===== config.mk =====
export PLATFORM = ihp-sg13g2
export DESIGN_NAME = uart_rx
export DESIGN_NICKNAME = d
export VERILOG_FILES = /design/src/rtl/uart_pkg.sv /design/src/rtl/uart_sync.sv /design/src/rtl/uart_rx.sv
export SDC_FILE = /design/constraint.sdc
export NUM_CORES = 1
export LEC_CHECK = 0
export BUFFER_PORTS_ARGS = -buffer_cell sg13g2_buf_2
export CAP_MARGIN = 20
export CORE_ASPECT_RATIO = 1.25
export CORE_MARGIN = 22
export CORE_UTILIZATION = 30
export CTS_CLUSTER_SIZE = 8
export DETAILED_ROUTE_END_ITERATION = 6
export HOLD_SLACK_MARGIN = 0.02
export PLACE_DENSITY = 0.55
export SETUP_SLACK_MARGIN = 0.4
export SYNTH_ARGS = -nofsm -noshare
export SYNTH_HDL_FRONTEND = slang
export SYNTH_SLANG_ARGS = --single-unit

===== constraint.sdc =====
create_clock -name clk -period 1.95 [get_ports clk]
set_input_delay 0.2925 -clock clk [delete_from_list [all_inputs] [get_ports clk]]
set_output_delay 0.2925 -clock clk [all_outputs]
set_load 0.02 [all_outputs]

===== src/rtl/uart_pkg.sv =====
// Shared UART definitions: receiver state encoding and default line rate.
package uart_pkg;

  typedef enum logic [2:0] {
    IDLE,
    START,
    DATA,
    PARITY,
    STOP,
    WAIT_IDLE
  } uart_rx_state_t;

  localparam int unsigned UART_DEFAULT_BAUD = 115200;

endpackage


===== src/rtl/uart_sync.sv =====
// Generic two-flop synchronizer for a single asynchronous input bit.
// RESET_VAL is the value both flops take in reset (use the idle level of the signal).
module uart_sync #(
  parameter logic RESET_VAL = 1'b1
) (
  input  logic clk,
  input  logic rst_n,
  input  logic d,
  output logic q
);

  logic meta;

  // Two-stage capture of the asynchronous input
  always_ff @(posedge clk or negedge rst_n) begin
    if (!rst_n) begin
      meta <= RESET_VAL;
      q    <= RESET_VAL;
    end else begin
      meta <= d;
      q    <= meta;
    end
  end

endmodule


===== src/rtl/uart_rx.sv =====
// UART receiver: oversampled frame recovery, LSB first, one start and one stop bit,
// valid/ready word output and one-cycle error pulses.
// Optional even parity bit is enabled by defining UART_RX_PARITY_EN.
module uart_rx
  import uart_pkg::*;
#(
  parameter int unsigned CLKRATE     = 100000000,
  parameter int unsigned BAUD        = UART_DEFAULT_BAUD,
  parameter int unsigned WORD_LENGTH = 8
) (
  input  logic                   clk,
  input  logic                   rst_n,
  input  logic                   UART_RX,
  output logic [WORD_LENGTH-1:0] rx_data,
  output logic                   rx_data_valid,
  input  logic                   rx_data_ready,
  output logic                   rx_frame_error,
  output logic                   rx_parity_error,
  output logic                   rx_overrun
);

  localparam int unsigned CLKS_PER_BIT = CLKRATE / BAUD;
  localparam int unsigned HALF_BIT     = CLKS_PER_BIT / 2;
  localparam int unsigned CNT_W        = $clog2(CLKS_PER_BIT);
  localparam int unsigned IDX_W        = (WORD_LENGTH > 1) ? $clog2(WORD_LENGTH) : 1;

  localparam logic [CNT_W-1:0] HALF_LAST = CNT_W'(HALF_BIT - 1);
  localparam logic [CNT_W-1:0] BIT_LAST  = CNT_W'(CLKS_PER_BIT - 1);
  localparam logic [IDX_W-1:0] IDX_LAST  = IDX_W'(WORD_LENGTH - 1);

  generate
    if (CLKS_PER_BIT < 4) begin : g_bad_rate
      $error("uart_rx: CLKRATE / BAUD must be at least 4");
    end
  endgenerate

  uart_rx_state_t state, state_next;

  logic                   line_s;
  logic [CNT_W-1:0]       cnt, cnt_next;
  logic [IDX_W-1:0]       idx, idx_next;
  logic [WORD_LENGTH-1:0] shreg, shreg_next;
  logic                   load, ovr_next, fe_next;
  logic                   tick_half, tick_bit, out_free;

  uart_sync #(
    .RESET_VAL(1'b1)
  ) u_sync (
    .clk  (clk),
    .rst_n(rst_n),
    .d    (UART_RX),
    .q    (line_s)
  );

  assign tick_half = (cnt == HALF_LAST);
  assign tick_bit  = (cnt == BIT_LAST);
  // A word may load if the holding register is empty or drains on this very edge
  assign out_free  = !rx_data_valid || rx_data_ready;

`ifdef UART_RX_PARITY_EN
  logic par_bit, par_next, pe_next, parity_ok;
  // Even parity: data bits plus parity bit must XOR to zero
  assign parity_ok = ~^{shreg, par_bit};
`endif

  // State register
  always_ff @(posedge clk or negedge rst_n) begin
    if (!rst_n) begin
      state <= IDLE;
    end else begin
      state <= state_next;
    end
  end

  // Next-state decode
  always_comb begin
    state_next = state;
    case (state)
      IDLE:      if (!line_s) state_next = START;
      START:     if (tick_half) state_next = line_s ? IDLE : DATA;
      DATA: begin
        if (tick_bit && (idx == IDX_LAST)) begin
`ifdef UART_RX_PARITY_EN
          state_next = PARITY;
`else
          state_next = STOP;
`endif
        end
      end
`ifdef UART_RX_PARITY_EN
      PARITY:    if (tick_bit) state_next = STOP;
`endif
      // A low stop bit may be a break; hold off until the line idles again
      STOP:      if (tick_bit) state_next = line_s ? IDLE : WAIT_IDLE;
      WAIT_IDLE: if (line_s) state_next = IDLE;
      default:   state_next = IDLE;
    endcase
  end

  // Datapath next values and output events
  always_comb begin
    cnt_next   = cnt + CNT_W'(1);
    idx_next   = idx;
    shreg_next = shreg;
    load       = 1'b0;
    ovr_next   = 1'b0;
    fe_next    = 1'b0;
`ifdef UART_RX_PARITY_EN
    par_next   = par_bit;
    pe_next    = 1'b0;
`endif
    case (state)
      IDLE: cnt_next = '0;
      START: begin
        if (tick_half) begin
          cnt_next = '0;
          idx_next = '0;
        end
      end
      DATA: begin
        if (tick_bit) begin
          cnt_next   = '0;
          idx_next   = idx + IDX_W'(1);
          // LSB arrives first, so shift in from the top
          shreg_next = (shreg >> 1) | (WORD_LENGTH'(line_s) << (WORD_LENGTH - 1));
        end
      end
`ifdef UART_RX_PARITY_EN
      PARITY: begin
        if (tick_bit) begin
          cnt_next = '0;
          par_next = line_s;
        end
      end
`endif
      STOP: begin
        if (tick_bit) begin
          cnt_next = '0;
          if (!line_s) begin
            fe_next = 1'b1;
`ifdef UART_RX_PARITY_EN
          end else if (!parity_ok) begin
            pe_next = 1'b1;
`endif
          end else if (out_free) begin
            load = 1'b1;
          end else begin
            ovr_next = 1'b1;
          end
        end
      end
      default: cnt_next = '0;
    endcase
  end

  // Datapath and registered outputs
  always_ff @(posedge clk or negedge rst_n) begin
    if (!rst_n) begin
      cnt            <= '0;
      idx            <= '0;
      shreg          <= '0;
      rx_data        <= '0;
      rx_data_valid  <= 1'b0;
      rx_frame_error <= 1'b0;
      rx_overrun     <= 1'b0;
    end else begin
      cnt            <= cnt_next;
      idx            <= idx_next;
      shreg          <= shreg_next;
      rx_frame_error <= fe_next;
      rx_overrun     <= ovr_next;
      if (load) begin
        rx_data <= shreg;
      end
      rx_data_valid  <= load | (rx_data_valid & ~rx_data_ready);
    end
  end

`ifdef UART_RX_PARITY_EN
  // Parity sample and parity error pulse
  always_ff @(posedge clk or negedge rst_n) begin
    if (!rst_n) begin
      par_bit         <= 1'b0;
      rx_parity_error <= 1'b0;
    end else begin
      par_bit         <= par_next;
      rx_parity_error <= pe_next;
    end
  end
`else
  assign rx_parity_error = 1'b0;
`endif

endmodule


=== Word-level counts from Yosys, hierarchy flattened ===
Cells that the tools add are included.

* Flip-flop bits (word level): 37
* Bits in latches: 0
* Bits in writable memories: 0
* Bits in read-only memories: 0
* Input bits: 4
* Output and inout port bits: 12
* Word-level logic and storage cells: 63
* Memories: 0

* $add $sub $neg: 2
* $mul: 0
* Div/mod/pow operators: 0
* $lt $le $gt $ge: 0
* Equality and inequality tests: 13
* Shift operators: 0
* Muxes and demuxes: 25
* Bitwise gates (word level): 4
* Reduce and logical (&&, ||, !) cells: 9

{| class="wikitable"
|+ Operators with widths
! kind !! number
|-
| 3-bit two-way mux || 8
|-
| 10-bit two-way mux || 2
|-
| 10-bit case mux with 2 select lines || 1
|-
| 3-bit case mux with 5 select lines || 1
|-
| 1-bit two-way mux || 11
|-
| 10-bit by 1-bit adder with 10-bit output (second input constant) || 1
|-
| 10-bit == test (second input constant) || 1
|-
| 10-bit by 9-bit == test with 1-bit output (second input constant) || 1
|-
| 2-bit != test (second input constant) || 5
|-
| 3-bit == test (second input constant) || 3
|-
| 7-bit by 8-bit OR with 8-bit output || 1
|-
| 3-bit case mux with 2 select lines || 1
|-
| 5-bit AND reduction || 1
|-
| 3-bit by 1-bit adder with 3-bit output (second input constant) || 1
|-
| 3-bit by 1-bit == test with 1-bit output (second input constant) || 1
|-
| 3-bit by 2-bit == test with 1-bit output (second input constant) || 1
|-
| 3-bit logical NOT || 1
|-
| 3-bit AND reduction || 1
|-
| 2-bit two-way mux || 1
|-
| 2-bit by 1-bit != test with 1-bit output (second input constant) || 1
|-
| 2-bit AND reduction || 1
|-
| 2-bit nonzero test || 1
|-
| 2-bit OR reduction || 1
|-
| 1-bit AND || 1
|-
| other kinds (5) || 5
|}

=== Depth between registers and ports, before layout ===
Gate-level depths: netlist of the first run.

* Depth in word-level cells: 7
* Gate-level depth with buffers: 6
* Depth with buffers taken out: 5

=== By module ===
A second synthesis of the first run with hierarchy kept.

* Cells, all modules: 153
* Area, all modules: 3,079.0 um^2

{| class="wikitable"
|+ By module, submodules not included
! module !! instances !! cells an instance !! area an instance (um^2)
|-
| uart_rx || 1 || 149 || 2,966.5
|-
| uart_sync || 1 || 4 || 112.5
|}

=== Least setup slack after synthesis of the first run ===
Ideal clock, no wire load.

* Path type: reg2reg
* Start: register cnt[6]
* End: register rx_data[0]
* Arrival: 925 ps
* Slack: 906 ps
* Stages on the path, launching flop included: 7
* Period minus slack after synthesis: 1,044 ps
* Cells stage by stage: dfrbpq_1 nand2_2 nor4_2 nand3_1 nand3b_1 buf_4 mux2_1

* Cells in the longest elaborated chain, start to end: 3

{| class="wikitable"
|+ RTL lines
! what !! line !! text
|-
| start, declared || uart_rx.sv:40 || <nowiki>logic [CNT_W-1:0] cnt, cnt_next;</nowiki>
|-
| start signal, assigned || uart_rx.sv:167 || <nowiki>cnt <= cnt_next;</nowiki>
|-
| 10-bit == test || uart_rx.sv:56 || <nowiki>assign tick_bit = (cnt == BIT_LAST);</nowiki>
|-
| 1-bit two-way mux || uart_rx.sv:137 || <nowiki>if (tick_bit) begin</nowiki>
|-
| 1-bit two-way mux || uart_rx.sv:112 || <nowiki>case (state)</nowiki>
|-
| end signal, assigned || uart_rx.sv:173 || <nowiki>rx_data <= shreg;</nowiki>
|-
| end, declared || uart_rx.sv:14 || <nowiki>output logic [WORD_LENGTH-1:0] rx_data,</nowiki>
|}

Every way passes these cells.
A chain may end at the register's enable or synchronous reset.

=== Worst setup path after layout of the first run ===
* Start: register cnt[6]
* End: register idx[2]

* Cells in the longest elaborated chain, start to end: 3

{| class="wikitable"
|+ RTL lines
! what !! line !! text
|-
| 10-bit == test / 10-bit by 9-bit == test with 1-bit output (equally long branches) || uart_rx.sv:56, uart_rx.sv:55 ||
|-
| 2-bit != test (no line) || n/a ||
|-
| 3-bit AND reduction (no line) (*) || n/a ||
|-
| end signal, assigned || uart_rx.sv:168 || <nowiki>idx <= idx_next;</nowiki>
|-
| end, declared || uart_rx.sv:41 || <nowiki>logic [IDX_W-1:0] idx, idx_next;</nowiki>
|}

Mark *: on every way between the ends. The rest lies on a longest branch, timed or not.

==> flow_metrics.tcl, run 1 <==
set metrics [dict create \
    yosys-top-cells-area "dfrbpq_1, mux2_1, nor2_1" \
    hold_viol_final 0 \
    hold-path-cell-count 2 \
    cp_data_arrival_time_ns 1.44 \
    dieArea_sq_um 20900 \
    die_y_um 156 \
    num-nets-final 177 \
    ir_worst_vdd_mv 1.85 \
    finalWorstSetupSlack_ns 0.634 \
    setup_viol 0 \
    worst_pin_slew_ns 0.245 \
    place_ws_ns 0.518 \
    antennaDiodeCount 0 \
    syn_area_sq_um 3020 \
    crit_path_max_fanout 7 \
    cts_tree "built" \
    drc 0 \
    synth_top_area_share_pct 59.9 \
    rsz0062_at_grt "no" \
    yosysUniqueCellTypes 28 \
    drv_fanout 0 \
    grt_first_pass_wirelength_mm 7.26 \
    crit_type "register to register" \
    fp.dieW_um 134 \
    netlist_instances 144 \
    fin_tns_setup_ns 0 \
    yosysMostFrequentCell "dfrbpq_1" \
    grt_max_degree 9 \
    clock_latency_ns 0.24 \
    slew_violations 0 \
    cts-root-buf "buf_4" \
    coreArea_sq_um 9790 \
    nFillCells 623 \
    hpwl_mm 3.35 \
    cts.htree.levels 3 \
    fin_skew_ns 0.00876 \
    hp-class "input pin to register" \
    layout-drive-gt1-share_pct 16.7 \
    clock_path_buffers 2 \
    initial_utilization_pct 30.9 \
    grt_pass1_vias 1132 \
    critPathRequiredTime_ns 2.07 \
    reg2regPathDepth 6 \
    postRouteAntennaNets 0 \
    portBuffers 14 \
    synth_common_cells "dfrbpq_1, mux2_1, nor2_1" \
    cts.sinks 37 \
    power.density_nw_per_um2 502 \
    ys_warn_count 1 \
    finalCriticalPeriod_ns 1.32 \
    drt-wirelength-per-cell_um 26.2 \
    viasPerCell 6.17 \
    drtIter0Drc 91 \
    avgSynthCellArea_sq_um 21.0 \
    cts_resized 0 \
    area_growth_pct 9.78 \
    start_kind "register" \
    synthFlopType "dfrbpq_1" \
    status "completed" \
    crit_path_end_kind "register" \
    fmax_ghz 0.760 \
    yosys.area.top_type "dfrbpq_1" \
    grt.overflow.total 0 \
    first_pass_iters 3 \
    finalCritPeriodShare_pct 67.5 \
    drv_cap 0 \
    globalplace.congestion 0.475 \
    io_pins 16 \
    grt_use_total_pct 3.35 \
    num_vias 1074 \
    cts.reportedPaths.clkPinSlew_ns 0.05 \
    grt_antenna_before_repair 0 \
    ys_seq_area_share_pct 59.9 \
    routed_wl_mm 4.56 \
    tapCellCount 0 \
    ys_ff_latch 37 \
    synth_nets 148 \
    p_leak_nw 416 \
    cts_buffers 9 \
    maxSlewHeadroom_pct 90.2 \
    whs_ns 0.159 \
    rows 29 \
]
-- worst max-delay path, stage by stage (launching register included) --
cell and delay [ns]:
dfrbpq_1 0.23, nand2_2 0.07, nor4_2 0.17, and4_1 0.31, buf_1 0.21, o21ai_1 0.10, mux2_1 0.11
-- cell usage in the layout (no fill, tap or decap), types with 3 or more instances in the layout --
cell,Yosys,final
dfrbpq_1,37,37
mux2_1,17,17
nor2_1,15,15
buf_2,0,14
buf_4,2,10
inv_1,5,8
a21oi_1,7,7
nand2_1,7,7
o21ai_1,7,7
buf_1,2,7
xor2_1,6,6
xnor2_1,5,5
nor2b_1,4,4
nand2b_1,4,4
and4_1,4,4
nand3_1,3,3
nand3b_1,3,3
-- cell type report --
class / count / area (sq um) / area share [%]
Clock inverter: 3 / 16.3 / 0.492
Inverter: 5 / 27.2 / 0.820
Clock buffer: 9 / 131 / 3.93
Tie cell: 1 / 7.26 / 0.219
Timing Repair Buffer: 22 / 192 / 5.79
Sequential cell: 37 / 1810 / 54.6
Multi-Input combinational cell: 97 / 1130 / 34.2
-- flip-flops by register name, summed over array words and instances, names as in the netlist --
register,cells
rx_overrun,1
rx_frame_error,1
cnt,10
shreg,8
state,3
u_sync.meta,1
rx_data_valid,1
u_sync.q,1
rx_data,8
idx,3
-- path summary, 6_finish.rpt --
path	slack, ns	end	start
min reg2reg	0.21	u_sync.q	u_sync.meta
max reg2reg	0.63	idx[2]	cnt[6]
min in group asynchronous	0.30	cnt[1]	rst_n
max	0.63	idx[2]	cnt[6]
min	0.16	u_sync.meta	UART_RX
max in group asynchronous	1.13	rx_overrun	rst_n
-- timing repair --
| item | CTS | global route |
|---|---|---|
| hold buffers | 0 | 0 |
| setup buffers | 0 | 1 |
| setup endpoints to repair | 0 | 8 |
-- per-stage QoR --
| stage | cell area (sq um) | cells | total power, mW | utilization (%) |
|---|---|---|---|---|
| 6_report | 3320 | 174 | 1.67 | 33.9 |
| 5_1_grt | 3320 | 174 | 1.74 | 33.9 |
| 4_1_cts | 3310 | 173 | 1.68 | 33.8 |
| 3_5_place_dp | 3160 | 161 | 1.33 | 32.3 |
| 3_3_place_gp | 3160 | 161 | 1.32 | 32.3 |
| 2_1_floorplan | 3020 | 144 | 1.26 | - |
-- per-layer routing --
| layer | up-vias | GRT usage, % | routed length, um |
|---|---|---|---|
| Metal5 | - | 0 | 0 |
| Metal4 | 0 | 0 | 37 |
| Metal3 | 7 | 5.00 | 1990 |
| Metal2 | 487 | 8.90 | 2540 |
| Metal1 | 580 | - | - |
-- report_power, final --
group	internal, mW	total, mW	switching [mW]
registers	1.08	1.12	0.0362
clock network	0.173	0.350	0.176
logic	0.0739	0.200	0.126
-- kinds of logic (layout without fill, tap and decap cells) --
family	count (synthesis)	after routing	synth area share [%]
compound gates	15	15	4.62
xor+xnor	11	11	5.28
buf+inv	9	39	2.34
flops	37	37	59.9
mux	17	17	10.2
other cells	1	1	0.240
simple gates	54	54	17.4
(Power assumes the default switching activity.)
==> run 2: changes to the inputs <==
clock period = 1.25 ns   (was 1.95 ns; I/O delays follow)
==> run 2 against run 1 <==
Setup slack got worse by 0.50 ns. Non-clock buffer count up 24. Register-to-register slack got worse by 0.50 ns. Cell count up 16%. Fmax grew 18%. Sequential cell count unchanged. Core utilization is 3.9 points higher. Design area increased by 11%. Hold slack lost 0.092 ns. Die area unchanged. Via count increased by 7.7%. Highest routed layer unchanged.
==> flow_metrics.tcl, run 2 (same netlist as run 1, synthesis figures left out) <==
set metrics [dict create \
    layout-drive-gt1-share_pct 32.7 \
    cts.htree.levels 3 \
    crit_path_max_fanout 8 \
    maxSlewHeadroom_pct 90.6 \
    regMostFlops "cnt" \
    instances_no_fill 202 \
    dpl.cell_count 167 \
    cpMaxStageDelayCell "dfrbpq_2" \
    hp-class "input pin to register" \
    fmax_ghz 0.896 \
    cp_data_arrival_time_ns 1.22 \
    io_pins 16 \
    cts_tree "built" \
    crit_type "register to register" \
    top_regs "cnt (10), rx_data (8), shreg (8)" \
    crit_family "simple AND/OR/NAND/NOR gates" \
    cts.reportedPaths.clkPinSlew_ns 0.04 \
    hpwl_mm 3.42 \
    rows 29 \
    final_common_cell "buf_1" \
    rsz0062_at_grt "yes" \
    slew_violations 0 \
    coreArea_sq_um 9790 \
    layout_common_cells "buf_1, dfrbpq_1, mux2_1, buf_2, dfrbpq_2" \
    grt_antenna_before_repair 0 \
    die_y_um 156 \
    worst_pin_slew_ns 0.235 \
    drtIter0Drc 60 \
    max_stage_delay_ns 0.22 \
    drc 0 \
    drv_fanout 0 \
    setup_viol 0 \
    antennaDiodeCount 0 \
    postRouteAntennaNets 0 \
    portBuffers 14 \
    hold_viol_final 0 \
    fin_util_pct 37.8 \
    critPathRequiredTime_ns 1.35 \
    crit_path_end_kind "register" \
    grt_max_degree 9 \
    num_vias 1157 \
    finalCriticalPeriod_ns 1.12 \
    fin_skew_ns 0.00771 \
    grt_first_pass_wirelength_mm 7.68 \
    dieArea_sq_um 20900 \
    first_pass_iters 4 \
    ir_worst_vdd_mv 8.38 \
    crit_chain "nand2_2 -> nor3_2 -> nand3_1 -> nand3b_1 -> buf_8 -> mux2_1" \
    tapCellCount 0 \
    path_buf_inv 1 \
    drt-wirelength-per-cell_um 24.2 \
    viasPerCell 5.73 \
    num-nets-final 201 \
    area_growth_pct 22.3 \
    fp.dieW_um 134 \
    crit_start "cnt[0]" \
    grt_use_total_pct 3.43 \
    cts_buffers 9 \
    power.density_nw_per_um2 749 \
    globalplace.congestion 0.475 \
    finalCritPeriodShare_pct 89.3 \
    routed_wl_mm 4.89 \
    clock_latency_ns 0.23 \
    initial_utilization_pct 30.9 \
    clock_path_buffers 2 \
    drv_cap 0 \
    hp-start "UART_RX" \
    status "completed" \
    fin_tns_setup_ns 0 \
    r2r-start "cnt[0]" \
    ctsHoldBuffers 0 \
    power_mw 2.77 \
    grt.overflow.total 0 \
    start_kind "register" \
    cts-root-buf "buf_4" \
    grt_pass1_vias 1233 \
    cts.sinks 37 \
    largest_reg_flops 10 \
    p_leak_nw 400 \
]
run 2: changes by cell type in the layout (fill, tap and decap cells not counted), moves of 5 or more:
cell	delta
a21oi_2	+5
dfrbpq_2	+13
nor2_1	-7
dfrbpq_1	-13
buf_1	+24
a21oi_1	-5
nor2_2	+7
run 2: final cells by class:
| cell class | count | area [sq um] |
|---|---|---|
| clock buffer | 13 | 160 |
| clock inverter | 3 | 16.3 |
| fill | 607 | 6090 |
| inverter | 5 | 27.2 |
| multi-input combinational | 97 | 1220 |
| sequential | 37 | 1840 |
| tie | 1 | 7.26 |
| timing repair buffer | 46 | 426 |
run 2: metrics by stage:
step                      area [sq um]  hold WS [ns]  worst slack [ns]
final                             3700        0.0672             0.134
after CTS                         3600        0.0570             0.106
after detailed placement          3240         0.184            0.0522
after global routing              3700        0.0457            0.0508
after global placement            3240         0.185             0.100
after floorplan                   3060         0.184             0.243
run 2: path summary, 6_finish.rpt:
kind	to	slack, ns	cells after the start
setup / recovery	rx_data[6]	0.13	6
hold / removal	u_sync.meta	0.07	2
setup reg to reg	rx_data[6]	0.13	6
hold reg to reg	u_sync.q	0.19	0
max in group asynchronous	rx_data[2]	0.68	3
min in group asynchronous	cnt[7]	0.21	1
run 2: layer usage:
layer   GRT usage [%]  vias up  wire (um)
Metal5              0        -          0
Metal4          0.160        0        106
Metal3           5.44       15       2000
Metal2           8.51      506       2790
Metal1              -      636          -
run 2: worst register-to-register path, stage delays in order (launching register included):
cell and delay (ns):
dfrbpq_2 0.22, nand2_2 0.08, nor3_2 0.13, nand3_1 0.14
nand3b_1 0.16, buf_8 0.12, mux2_1 0.14
run 2: what timing repair did:
item | CTS | global route
setup buffers | 8 | 11
pin swaps | 14 | 12
endpoints found under the setup margin | 33 | 33
gates cloned | 0 | 0
resized for setup | 26 | 5
run 2: where the power goes:
group | internal, mW | total, mW | switching, mW
Clock | 0.307 | 0.583 | 0.276
Sequential | 1.70 | 1.76 | 0.0645
Combinational | 0.173 | 0.422 | 0.249
Total | 2.18 | 2.77 | 0.590
==> run 3: changes to the inputs <==
PLACE_DENSITY = unset   (was 0.55)
==> run 3 against run 2 <==
Largest power group unchanged. Via count shrank 0.52%. Critical endpoint is now idx[2]. Clock skew is 0.0032 ns lower. Largest cell class unchanged. Non-clock buffer count did not move.
==> flow_metrics.tcl, run 3 (same netlist as run 1, synthesis figures left out) <==
set metrics [dict create \
    io_pins 16 \
    fp.dieW_um 134 \
    rsz0062_at_grt "yes" \
    grt_first_pass_wirelength_mm 7.18 \
    layout.area.seq_sq_um 1830 \
    whs_ns 0.0626 \
    fmax_ghz 0.936 \
    worst_pin_slew_ns 0.219 \
    layout_common_cells "buf_1, dfrbpq_1, buf_2, mux2_1, dfrbpq_2" \
    hp-class "input pin to register" \
    drc 0 \
    clock_latency_ns 0.23 \
    finalCritPeriodShare_pct 85.5 \
    clock_path_buffers 2 \
    initial_utilization_pct 30.9 \
    top_regs "cnt (10), rx_data (8), shreg (8)" \
    path_buf_inv 1 \
    setup_viol 0 \
    die_y_um 156 \
    antennaDiodeCount 0 \
    multiInputGateArea_sq_um 1230 \
    num-nets-final 201 \
    cpMaxStageDelayCell "and4_2" \
    viasPerCell 5.70 \
    max_stage_delay_ns 0.27 \
    nFillCells 603 \
    final_common_cell "buf_1" \
    portBuffers 14 \
    crit_path_max_fanout 5 \
    dieArea_sq_um 20900 \
    cts_tree "built" \
    tapCellCount 0 \
    grt_pass1_vias 1169 \
    grt_use_total_pct 3.26 \
    area_growth_pct 22.3 \
    grt_antenna_before_repair 0 \
    power.density_nw_per_um2 748 \
    slew_violations 0 \
    crit_chain "nand2_2 -> nor4_2 -> and4_2 -> buf_2 -> o21ai_1 -> mux2_1" \
    p_leak_nw 401 \
    drtIter0Drc 87 \
    cp_data_arrival_time_ns 1.18 \
    globalplace.congestion 0.469 \
    fin_tns_setup_ns 0 \
    reg2regPathDepth 6 \
    critPathRequiredTime_ns 1.36 \
    rows 29 \
    maxSlewHeadroom_pct 91.2 \
    first_pass_iters 4 \
    postRouteAntennaNets 0 \
    ir_worst_vdd_mv 5.13 \
    cts.reportedPaths.clkPinSlew_ns 0.04 \
    ctsHoldBuffers 0 \
    placed_area_sq_um 3230 \
    coreArea_sq_um 9790 \
    drv_cap 0 \
    crit_family "simple AND/OR/NAND/NOR gates" \
    drv_fanout 0 \
    regMostFlops "cnt" \
    start_kind "register" \
    cts_buffers 9 \
    num_vias 1151 \
    largest_reg_flops 10 \
    cts.sinks 37 \
    fin_skew_ns 0.00447 \
    routed_wl_mm 4.67 \
    drt-wirelength-per-cell_um 23.1 \
    crit_path_end_kind "register" \
    finalCriticalPeriod_ns 1.07 \
    cts.htree.levels 3 \
    crit_type "register to register" \
    grt.overflow.total 0 \
    grt_max_degree 9 \
    power_mw 2.77 \
    cp.depth 6 \
    hold-path-cell-count 2 \
    hpwl_mm 3.25 \
    cts-root-buf "buf_4" \
    status "completed" \
    hold_viol_final 0 \
    final_area_sq_um 3700 \
    layout-drive-gt1-share_pct 34.7 \
]
## run 3: final cells by class
class | count | area share (%)
tie | 1 | 0.196
timing repair buffer | 46 | 11.5
sequential | 37 | 49.6
multi-input combinational | 97 | 33.3
clock inverter | 3 | 0.441
inverter | 5 | 0.736
clock buffer | 13 | 4.32
## run 3: report_power, final
part	total, mW	switching [mW]	internal [mW]
clock	0.580	0.273	0.306
combinational	0.433	0.252	0.180
sequential	1.75	0.0562	1.70
## run 3: what timing repair did
item / 4_1_cts / 5_1_grt
resized for setup: 18 / 14
pin swaps: 13 / 13
setup endpoints to repair: 33 / 33
setup buffers: 17 / 3
## run 3: path summary, 6_finish.rpt
check | start | endpoint | slack, ns
worst min-delay path | UART_RX | u_sync.meta | 0.06
worst min register to register | u_sync.meta | u_sync.q | 0.20
worst max-delay path | cnt[5] | idx[2] | 0.18
worst max register to register | cnt[5] | idx[2] | 0.18
min in group asynchronous | rst_n | cnt[4] | 0.20
max in group asynchronous | rst_n | rx_data[0] | 0.68
## run 3: worst register-to-register path: cells and delay by family, from the launching register on
kind	cells	stage delay, ns
AND/OR/NAND/NOR	3	0.49
flip-flops	1	0.20
multiplexers	1	0.11
buffers and inverters	1	0.10
AO/OA/AOI/OAI	1	0.06
## run 3: metal layers
metal | routed length [um] | part of all wire [%] | GRT usage [%]
Metal3 | 1910 | 41 | 4.81
Metal2 | 2700 | 58 | 8.74
Metal4 | 66 | 1.4 | 0
Metal5 | 0 | 0 | 0
## run 3: per-stage QoR
stage	instances	setup WS, ns	util [%]
2_1_floorplan	144	0.243	-
3_3_place_gp	166	0.104	33.0
3_5_place_dp	166	0.0799	33.0
4_1_cts	199	0.188	36.9
5_1_grt	202	0.121	37.8
6_report	202	0.181	37.8
